### src/rtl/axis_skid_buffer_p.sv
// AXI-Stream register slice with a two-entry skid buffer; every output is a flop.
// Optional beat/packet statistics counters are enabled with `define SKID_STATS_EN.
module axis_skid_buffer_p #(
  parameter int DATA_W = 8,
  parameter int USER_W = 1,
  parameter int CNT_W  = 16
) (
  input  logic              clk,
  input  logic              reset_n,
  input  logic [DATA_W-1:0] s_data,
  input  logic [USER_W-1:0] s_user,
  input  logic              s_last,
  input  logic              s_valid,
  output logic              s_ready,
  output logic [DATA_W-1:0] m_data,
  output logic [USER_W-1:0] m_user,
  output logic              m_last,
  output logic              m_valid,
  input  logic              m_ready,
  output logic [1:0]        occupancy,
  input  logic              stats_clr,
  output logic [CNT_W-1:0]  beat_cnt,
  output logic [CNT_W-1:0]  pkt_cnt
);

  localparam int PW = DATA_W + USER_W + 1;

  localparam logic [1:0] ST_EMPTY = 2'd0;
  localparam logic [1:0] ST_BUSY  = 2'd1;
  localparam logic [1:0] ST_FULL  = 2'd2;

  logic [1:0]    state_q, state_d;
  logic [PW-1:0] main_q, main_d;
  logic [PW-1:0] skid_q, skid_d;
  logic          s_ready_q, s_ready_d;
  logic          m_valid_q, m_valid_d;

  logic          in_hs;
  logic          out_hs;
  logic [PW-1:0] s_word;

  // One word carries {user, last, data} so the sideband can never slip.
  assign s_word = {s_user, s_last, s_data};
  assign in_hs  = s_valid & s_ready_q;
  assign out_hs = m_valid_q & m_ready;

  always_comb begin
    state_d = state_q;
    main_d  = main_q;
    skid_d  = skid_q;
    case (state_q)
      ST_EMPTY: begin
        if (in_hs) begin
          main_d  = s_word;
          state_d = ST_BUSY;
        end
      end
      ST_BUSY: begin
        if (in_hs && out_hs) begin
          main_d = s_word;
        end else if (in_hs) begin
          skid_d  = s_word;
          state_d = ST_FULL;
        end else if (out_hs) begin
          state_d = ST_EMPTY;
        end
      end
      ST_FULL: begin
        if (out_hs) begin
          main_d  = skid_q;
          state_d = ST_BUSY;
        end
      end
      default: state_d = ST_EMPTY;
    endcase
    // Flags are derived from the next state so they come straight out of flops.
    m_valid_d = (state_d != ST_EMPTY);
    s_ready_d = (state_d != ST_FULL);
  end

  always_ff @(posedge clk) begin
    if (!reset_n) begin
      state_q   <= ST_EMPTY;
      main_q    <= '0;
      skid_q    <= '0;
      s_ready_q <= 1'b0;
      m_valid_q <= 1'b0;
    end else begin
      state_q   <= state_d;
      main_q    <= main_d;
      skid_q    <= skid_d;
      s_ready_q <= s_ready_d;
      m_valid_q <= m_valid_d;
    end
  end

  assign s_ready   = s_ready_q;
  assign m_valid   = m_valid_q;
  assign m_data    = main_q[DATA_W-1:0];
  assign m_last    = main_q[DATA_W];
  assign m_user    = main_q[PW-1 -: USER_W];
  assign occupancy = state_q;

`ifdef SKID_STATS_EN
  logic [CNT_W-1:0] beat_cnt_q;
  logic [CNT_W-1:0] pkt_cnt_q;

  // Clear wins over a same-cycle handshake; counters wrap naturally.
  always_ff @(posedge clk) begin
    if (!reset_n || stats_clr) begin
      beat_cnt_q <= '0;
      pkt_cnt_q  <= '0;
    end else if (out_hs) begin
      beat_cnt_q <= beat_cnt_q + CNT_W'(1);
      if (m_last) begin
        pkt_cnt_q <= pkt_cnt_q + CNT_W'(1);
      end
    end
  end

  assign beat_cnt = beat_cnt_q;
  assign pkt_cnt  = pkt_cnt_q;
`else
  logic unused_stats_clr;
  assign unused_stats_clr = stats_clr;
  assign beat_cnt = '0;
  assign pkt_cnt  = '0;
`endif

endmodule

### config.mk
export PLATFORM = ihp-sg13g2
export DESIGN_NAME = axis_skid_buffer_p
export DESIGN_NICKNAME = d
export VERILOG_FILES = /design/src/rtl/axis_skid_buffer_p.sv
export SDC_FILE = /design/constraint.sdc
export NUM_CORES = 1
export LEC_CHECK = 0
export BUFFER_PORTS_ARGS = -buffer_cell sg13g2_buf_2
export CORE_MARGIN = 22
export CORE_UTILIZATION = 35
export CTS_CLUSTER_DIAMETER = 60
export DETAILED_ROUTE_END_ITERATION = 8
export PLACE_DENSITY = 0.62
export SLEW_MARGIN = 20
export SYNTH_ARGS = -nofsm -noshare
export SYNTH_HDL_FRONTEND = slang
export SYNTH_SLANG_ARGS = --single-unit
export TNS_END_PERCENT = 20
### constraint.sdc
create_clock -name clk -period 1.04 [get_ports clk]
set_clock_uncertainty 0.15 [all_clocks]
set_input_delay 0.208 -clock clk [delete_from_list [all_inputs] [get_ports clk]]
set_output_delay 0.208 -clock clk [all_outputs]
set_load 0.05 [all_outputs]
==> out/results.ini, run 1 <==
[logic_synthesis]
synth_xor_area_frac=0
synthMuxAreaShare=0.0742
yosysSeqAreaShare=0.481
synthTopCellsByArea=dfrbpq_1 (48%), buf_1 (10%), mux2_1 (7.4%)
synthDistinctLibCells=23
postSynthCellCount=161
synth_comb_area_leader=simple AND/OR/NAND/NOR gates
synth_flop_cell=dfrbpq_1
synth-seq-cells=24
yosysWarnings=1
synth_top_area_frac=0.481
syn_area_sq_um=2450
synth_compound_area_frac=0.100
synth.largest_area_cell=dfrbpq_1
synth_area_per_cell_sq_um=15.2
synthSimpleGateAreaFrac=0.198

[cts]
htree_levels=2
cts.clk_slew.worst_paths_ns=0.05
cts_tree=built
cts_buffers=5
root_buffer=buf_4
cts.path.max_buffers=2
ctsHoldBuffers=0
insertion_delay_ns=0.19
numClockSinks=24

[global_routing]
grt_pass1_wl_um=7160
track_usage=0.0411
grt-ovfl-total=0
grt_max_degree=9
grt_pass1_vias=1222
antenna_found_initial=0

[pwr]
clockPowerShare=0.193
combPwrFrac=0.183
p_leak_uw=0.224
switching_share=0.228
power.net_switching_uw=479
powerDensity_nw_per_um2=648
p_int_uw=1620
seq_power_share=0.624
worst_ir_drop_vdd_uv=3670

[final_layout]
antenna_cells=0
fin_nets=251
multi_input_area_sq_um=940
final.fill_count=404
register_area_sq_um=1180
drive_gt1_frac=0.249
area_growth_pct=32.7

[floorplanning]
die-area_sq_um=16300
initial_utilization=0.371
tap_cells=0
die_h_um=128
num_rows=21
ioPinCount=61
core_sq_um=6590
die_x_um=128

[worst_setup_path]
critPathMaxFanout=7
critPathArrivalTime_ns=1.01
critPathCaptureType=flop
crit_type=reg2reg
cp_cell_sequence=nand3b_1 -> nor3_2 -> buf_8 -> buf_2 -> nand2b_1 -> a21oi_1
cp_slowest_cell=dfrbpq_2
cp_data_required_time_ns=0.96
cp-start-kind=flop
crit_path_max_incr_delay_ns=0.19

[placed_design]
gp_congestion=0.517
dp_hpwl_um=4020
place_ws_ns=-0.118
port_buffers=27

[routing]
drt_iter0_markers=48
firstDrtPassIters=4
vias=1098
ant_nets=0
post-route-drc-count=0
viasPerCell=4.63
wl_per_cell_um=20.5
drt-total-wl_um=4860

[timing]
slew_violations=0
hold_viol_final=0
max_clock_freq_mhz=922
slew_headroom=0.935
min_period_ns=1.08
grt_setup_unrepaired=yes
worst_pin_slew_ns=0.163
fin_crit_sh=1.04
setup-violations-final=19
worst_slack_ns=-0.0443
whs_ns=0.0361
drv_fanout=0

[worst_hold_path]
worstHoldPathType=in2reg

[status]
violations=setup timing
outcome=complete, but fails checks

[run]
drv_cap=0

==> worst max-delay path: cells and delay by family, from the launching register on <==
family	cells	cell delay, ns
DFF	1	0.19
AOI/OAI and AO/OA	1	0.06
and+or+nand+nor	3	0.38
buffers and inverters	2	0.20
==> final timing paths <==
kind | slack, ns | endpoint | start | depth (start not counted)
worst max-delay path | -0.04 | skid_q[4]$_SDFFE_PN0P_ | occupancy[1]$_SDFF_PN0_ | 6
worst min-delay path | 0.04 | skid_q[0]$_SDFFE_PN0P_ | s_data[0] | 3
worst max register to register | -0.04 | skid_q[4]$_SDFFE_PN0P_ | occupancy[1]$_SDFF_PN0_ | 6
worst min register to register | 0.14 | main_q[3]$_SDFFE_PN0P_ | main_q[3]$_SDFFE_PN0P_ | 2
==> metrics by stage <==
| stage | cell area [sq um] | std cells | setup TNS, ns | util | total power [uW] |
|---|---|---|---|---|---|
| 2_1_floorplan | 2850 | 215 | -0.963 | - | 1620 |
| 3_3_place_gp | 3080 | 227 | -1.86 | 0.467 | 1690 |
| 3_5_place_dp | 3080 | 227 | -2.10 | 0.467 | 1690 |
| 4_1_cts | 3200 | 236 | -0.855 | 0.485 | 2110 |
| 5_1_grt | 3250 | 237 | -2.11 | 0.492 | 2180 |
| 6_report | 3250 | 237 | -0.629 | 0.492 | 2100 |
==> final cells by class <==
| type | instances | share of cell area |
|---|---|---|
| timing repair buffer | 55 | 0.187 |
| inverter | 3 | 0.00503 |
| tie | 56 | 0.125 |
| multi-input combinational | 91 | 0.290 |
| sequential | 24 | 0.364 |
| clock buffer | 8 | 0.0291 |
==> power by group through the flow <==
stage	Combinational, uW	Clock [uW]	Sequential [uW]
6_report	384	407	1310
5_1_grt	413	452	1310
4_1_cts	369	424	1310
3_5_place_dp	362	0	1330
3_3_place_gp	361	0	1330
2_1_floorplan	231	0	1390
==> metal layers <==
layer,track usage,vias to the layer above,wire (um)
Metal1,-,622,-
Metal4,0,0,45
Metal3,0.0728,12,2390
Metal5,0,-,0
Metal2,0.0941,464,2420
==> registers in the layout, summed over array words and instances (netlist names) <==
| register | flops |
|---|---|
| s_ready | 1 |
| occupancy | 2 |
| m_valid | 1 |
| skid_q | 10 |
| main_q | 10 |
==> kinds of logic (layout without fill, tap and decap cells) <==
| group | count (synthesis) | in the layout |
|---|---|---|
| buf+inv | 44 | 66 |
| mux | 10 | 10 |
| compound gates | 26 | 26 |
| other cells | 2 | 56 |
| simple gates | 55 | 55 |
| flops | 24 | 24 |
==> layout by cell type (no fill, tap or decap) <==
| cell | netlist | routed |
|---|---|---|
| dfrbpq_1 | 24 | 21 |
| a21oi_2 | 0 | 3 |
| nand2b_1 | 10 | 10 |
| a21oi_1 | 11 | 8 |
| and2_1 | 4 | 3 |
| nand3b_1 | 1 | 1 |
| buf_4 | 1 | 5 |
| dfrbpq_2 | 0 | 3 |
| or2_1 | 2 | 2 |
| mux2_1 | 10 | 10 |
| nand3_1 | 2 | 2 |
| nand2_2 | 0 | 2 |
| o21ai_1 | 12 | 12 |
| buf_1 | 35 | 15 |
| and2_2 | 0 | 1 |
| nor2_1 | 2 | 2 |
| a21o_1 | 2 | 2 |
| nor3_2 | 1 | 1 |
| nor2b_2 | 0 | 1 |
| buf_2 | 4 | 34 |
| tiehi | 1 | 24 |
| buf_8 | 1 | 9 |
| nand2_1 | 22 | 20 |
| inv_1 | 3 | 3 |
| tielo | 1 | 32 |
| nand4_1 | 10 | 10 |
| a22oi_1 | 1 | 1 |
==> what timing repair did <==
action	4_1_cts	5_1_grt
resized for setup	4	9
setup endpoints to repair	19	21
cloned	0	0
pin swaps	14	3
setup buffers	1	1
==> cell usage after synthesis, types with 2 or more instances <==
cell type  count
buf_1         35
dfrbpq_1      24
nand2_1       22
o21ai_1       12
a21oi_1       11
mux2_1        10
nand2b_1      10
nand4_1       10
and2_1         4
buf_2          4
inv_1          3
a21o_1         2
nand3_1        2
nor2_1         2
or2_1          2
No activity file was read; power rests on OpenSTA's default activity.
==> run 2: changes to the inputs <==
--- a/config.mk
+++ b/config.mk
@@ -10,7 +10,7 @@
 export CORE_UTILIZATION = 35
 export CTS_CLUSTER_DIAMETER = 60
 export DETAILED_ROUTE_END_ITERATION = 8
-export PLACE_DENSITY = 0.62
+export PLACE_DENSITY = 0.59
 export SLEW_MARGIN = 20
 export SYNTH_ARGS = -nofsm -noshare
 export SYNTH_HDL_FRONTEND = slang
==> constraint.sdc (replaced) <==
create_clock -name clk -period 1.1 [get_ports clk]
set_clock_uncertainty 0.15 [all_clocks]
set_input_delay 0.22 -clock clk [delete_from_list [all_inputs] [get_ports clk]]
set_output_delay 0.22 -clock clk [all_outputs]
set_load 0.05 [all_outputs]
==> out/results.ini, run 2 (synthesis gave the netlist of run 1 again) <==
[cts]
cts.clk_slew.worst_paths_ns=0.05
htree_levels=2
root_buffer=buf_4
ctsHoldBuffers=0
insertion_delay_ns=0.19
cts.path.max_buffers=2
cts_buffers=5
numClockSinks=24
cts_tree=built

[global_routing]
track_usage=0.0435
grt_pass1_wl_um=7550
grt_max_degree=9
grt-ovfl-total=0
antenna_found_initial=0
grt_pass1_vias=1209

[final_layout]
area_growth_pct=32.0
mostFrequentLayoutCells=buf_2 (35), tielo (32), tiehi (24)
postLayoutCoreUtil=0.490
mostFrequentLayoutCell=buf_2
fin_area_sq_um=3230
antenna_cells=0
drive_gt1_frac=0.247
fin_nets=253

[timing]
setup-violations-final=14
max_clock_freq_mhz=881
hold_viol_final=0
fin_crit_sh=1.03
whs_ns=0.0479
drv_fanout=0
slew_headroom=0.934
worst_pin_slew_ns=0.166
slew_violations=0
grt_setup_unrepaired=yes
min_period_ns=1.14
worst_slack_ns=-0.0353

[placed_design]
port_buffers=27
dp_hpwl_um=4060
place_ws_ns=-0.113
gp_congestion=0.515
placed_area_sq_um=3060

[pwr]
power.total_uw=1990
powerDensity_nw_per_um2=617
worst_ir_drop_vdd_uv=4640
p_leak_uw=0.222

[routing]
post-route-drc-count=0
ant_nets=0
metal2_length_um=2550
firstDrtPassIters=4
vias=1123
drt_iter0_markers=39
dr_wl_metal4_um=78
viasPerCell=4.70
maxUsedRoutingLayer=Metal4
dr_wl_metal3_um=2420
wl_per_cell_um=21.1
drt-total-wl_um=5050

[worst_setup_path]
critPathMaxFanout=8
cp_slowest_cell=dfrbpq_2
critPathArrivalTime_ns=1.06
cp-start-kind=flop
crit_path_max_incr_delay_ns=0.20
critPathCaptureType=flop
crit_type=reg2reg
cp_data_required_time_ns=1.02
cp_cell_sequence=nand3b_1 -> buf_2 -> nor3_2 -> buf_8 -> buf_1 -> nand2b_1 -> a21oi_2

[floorplanning]
ioPinCount=61
die-area_sq_um=16300
die_x_um=128
core_sq_um=6590
tap_cells=0
initial_utilization=0.371
die_h_um=128
num_rows=21

[status]
outcome=complete, but fails checks
violations=setup timing

[worst_hold_path]
worstHoldPathType=in2reg

[run]
drv_cap=0

-- run 2: timing repair --
item,in CTS,in global routing
pin swaps,1,12
setup buffers,2,1
gates cloned,0,0
setup endpoints to repair,15,19
gates resized for setup,3,12
-- run 2: area by class of cell --
class                   count  area [sq um]
fillers                   412          3360
flip-flops and latches     24          1180
multi-input cells          91           940
repair buffers             57           590
tie cells                  56           406
clock buffers               8          94.3
inverters                   3          16.3
-- run 2: worst max-delay path: cells and delay by family (launching register included) --
kind            cells  cell delay, ns
compound gates      1            0.06
simple gates        3            0.31
buf+inv             3            0.30
flops               1            0.20
-- run 2: final timing paths --
kind	cells after the start	to	from	slack [ns]
worst min register to register	2	main_q[1]$_SDFFE_PN0P_	main_q[1]$_SDFFE_PN0P_	0.14
worst max register to register	7	skid_q[8]$_SDFFE_PN0P_	occupancy[1]$_SDFF_PN0_	-0.04
worst max-delay path	7	skid_q[8]$_SDFFE_PN0P_	occupancy[1]$_SDFF_PN0_	-0.04
worst min-delay path	3	skid_q[2]$_SDFFE_PN0P_	s_data[2]	0.05
-- run 2: where the power goes --
group / internal, uW / total (uW) / switching [uW]
registers: 1230 / 1240 / 16.0
clock network: 198 / 392 / 194
logic: 103 / 356 / 253
-- run 2: metrics by stage --
step	instances	TNS, ns
after floorplan	215	0
after global placement	228	-1.02
after detailed placement	228	-1.49
after CTS	238	0
after global routing	239	-1.25
final	239	-0.185
-- run 2: metal layers --
layer,GRT usage,up-vias
Metal5,0,-
Metal3,0.0708,6
Metal2,0.108,494
Metal1,-,623
Metal4,0,0
==> run 3: changes to the inputs <==
--- a/config.mk
+++ b/config.mk
@@ -10,7 +10,7 @@
 export CORE_UTILIZATION = 35
 export CTS_CLUSTER_DIAMETER = 60
 export DETAILED_ROUTE_END_ITERATION = 8
-export PLACE_DENSITY = 0.59
+export PLACE_DENSITY_LB_ADDON = 0.2
 export SLEW_MARGIN = 20
 export SYNTH_ARGS = -nofsm -noshare
 export SYNTH_HDL_FRONTEND = slang
==> out/results.ini, run 3 (synthesis gave the netlist of run 1 again) <==
[routing]
drt-total-wl_um=4970
drt_iter0_markers=41
wl_per_cell_um=21.0
post-route-drc-count=0
vias=1094
viasPerCell=4.64
firstDrtPassIters=4
ant_nets=0

[floorplanning]
die_h_um=128
ioPinCount=61
die-area_sq_um=16300
core_sq_um=6590
tap_cells=0
num_rows=21
initial_utilization=0.371
die_x_um=128

[placed_design]
place_inst=228
port_buffers=27
placed_area_sq_um=3010
dp_hpwl_um=4150
gp_congestion=0.522

[timing]
slew_headroom=0.936
max_clock_freq_mhz=910
min_period_ns=1.10
grt_setup_unrepaired=yes
worst_pin_slew_ns=0.160
fin_crit_sh=0.999
slew_violations=0
setup_tns_ns=0
setup-violations-final=0
hold_viol_final=0
drv_fanout=0

[cts]
cts.path.max_buffers=2
cts_tree=built
htree_levels=2
root_buffer=buf_4
ctsHoldBuffers=0
cts_buffers=5
insertion_delay_ns=0.19
cts_setup_buffers=0
cts.clk_slew.worst_paths_ns=0.05
numClockSinks=24

[final_layout]
antenna_cells=0
fin_nets=250
area_growth_pct=28.0
fin_area_sq_um=3130
layoutNonFillerInstCount=236
drive_gt1_frac=0.220
mostFrequentLayoutCells=tielo (32), buf_2 (32), tiehi (24)

[pwr]
power.total_uw=1980
worst_ir_drop_vdd_uv=6690
powerDensity_nw_per_um2=632
p_leak_uw=0.227

[global_routing]
grt_max_degree=9
grt_pass1_wl_um=7440
antenna_found_initial=0
track_usage=0.0435
grt_pass1_vias=1222
grt-ovfl-total=0

[worst_setup_path]
cp_slowest_cell=dfrbpq_2
crit_path_max_incr_delay_ns=0.19
cp-start-kind=flop
critPathArrivalTime_ns=1.01
cp_data_required_time_ns=1.02
critPathCaptureType=flop
critPathMaxFanout=7
crit_type=reg2reg
cp_cell_sequence=nand3b_1 -> a21o_1 -> buf_4 -> buf_1 -> nand4_1 -> o21ai_1

[worst_hold_path]
worstHoldPathType=in2reg

[run]
drv_cap=0

[status]
outcome=completed

[run 3: metrics by stage]
stage | worst slack, ns | hold WS [ns] | utilization
floorplan | 0.000190 | 0.128 | -
global placement | -0.0706 | 0.130 | 0.457
detailed placement | -0.0776 | 0.134 | 0.457
CTS | -0.00718 | 0.0389 | 0.472
global route | -0.0763 | 0.0349 | 0.475
finish | 0.00133 | 0.0453 | 0.475
[run 3: layer usage]
metal	vias to the layer above	part of all wire	routed length, um	global-route usage
Metal5	-	0	0	0
Metal4	0	0.00020	1	0
Metal3	2	0.50	2470	0.0770
Metal2	473	0.50	2500	0.0994
Metal1	619	-	-	-
[run 3: layout make-up]
type                    instances  area (sq um)
inverters                       3          16.3
multi-input cells              91           927
repair buffers                 54           503
clock buffers                   8          94.3
tie cells                      56           406
flip-flops and latches         24          1180
fillers                       407          3460
[run 3: timing repair]
item	CTS	global route
pin swaps	4	7
endpoints found under the setup margin	6	22
resized for setup	0	6
cloned	0	0
[run 3: where the power goes]
group | switching (uW) | internal (uW)
clock network | 194 | 198
registers | 13.9 | 1230
logic | 250 | 91.5
[run 3: critical path: cells and delay by family, from the launching register on]
family | cells | cell delay (ns)
AND/OR/NAND/NOR | 2 | 0.23
buffers and inverters | 2 | 0.20
flip-flops | 1 | 0.19
AO/OA/AOI/OAI | 2 | 0.21
[run 3: final timing paths]
kind,from,endpoint,slack (ns),cells past startpoint
max,occupancy[1]$_SDFF_PN0_,main_q[3]$_SDFFE_PN0P_,0.001,6
min,s_data[1],skid_q[1]$_SDFFE_PN0P_,0.05,3
max reg2reg,occupancy[1]$_SDFF_PN0_,main_q[3]$_SDFFE_PN0P_,0.001,6
min reg2reg,main_q[9]$_SDFFE_PN0P_,main_q[9]$_SDFFE_PN0P_,0.14,2
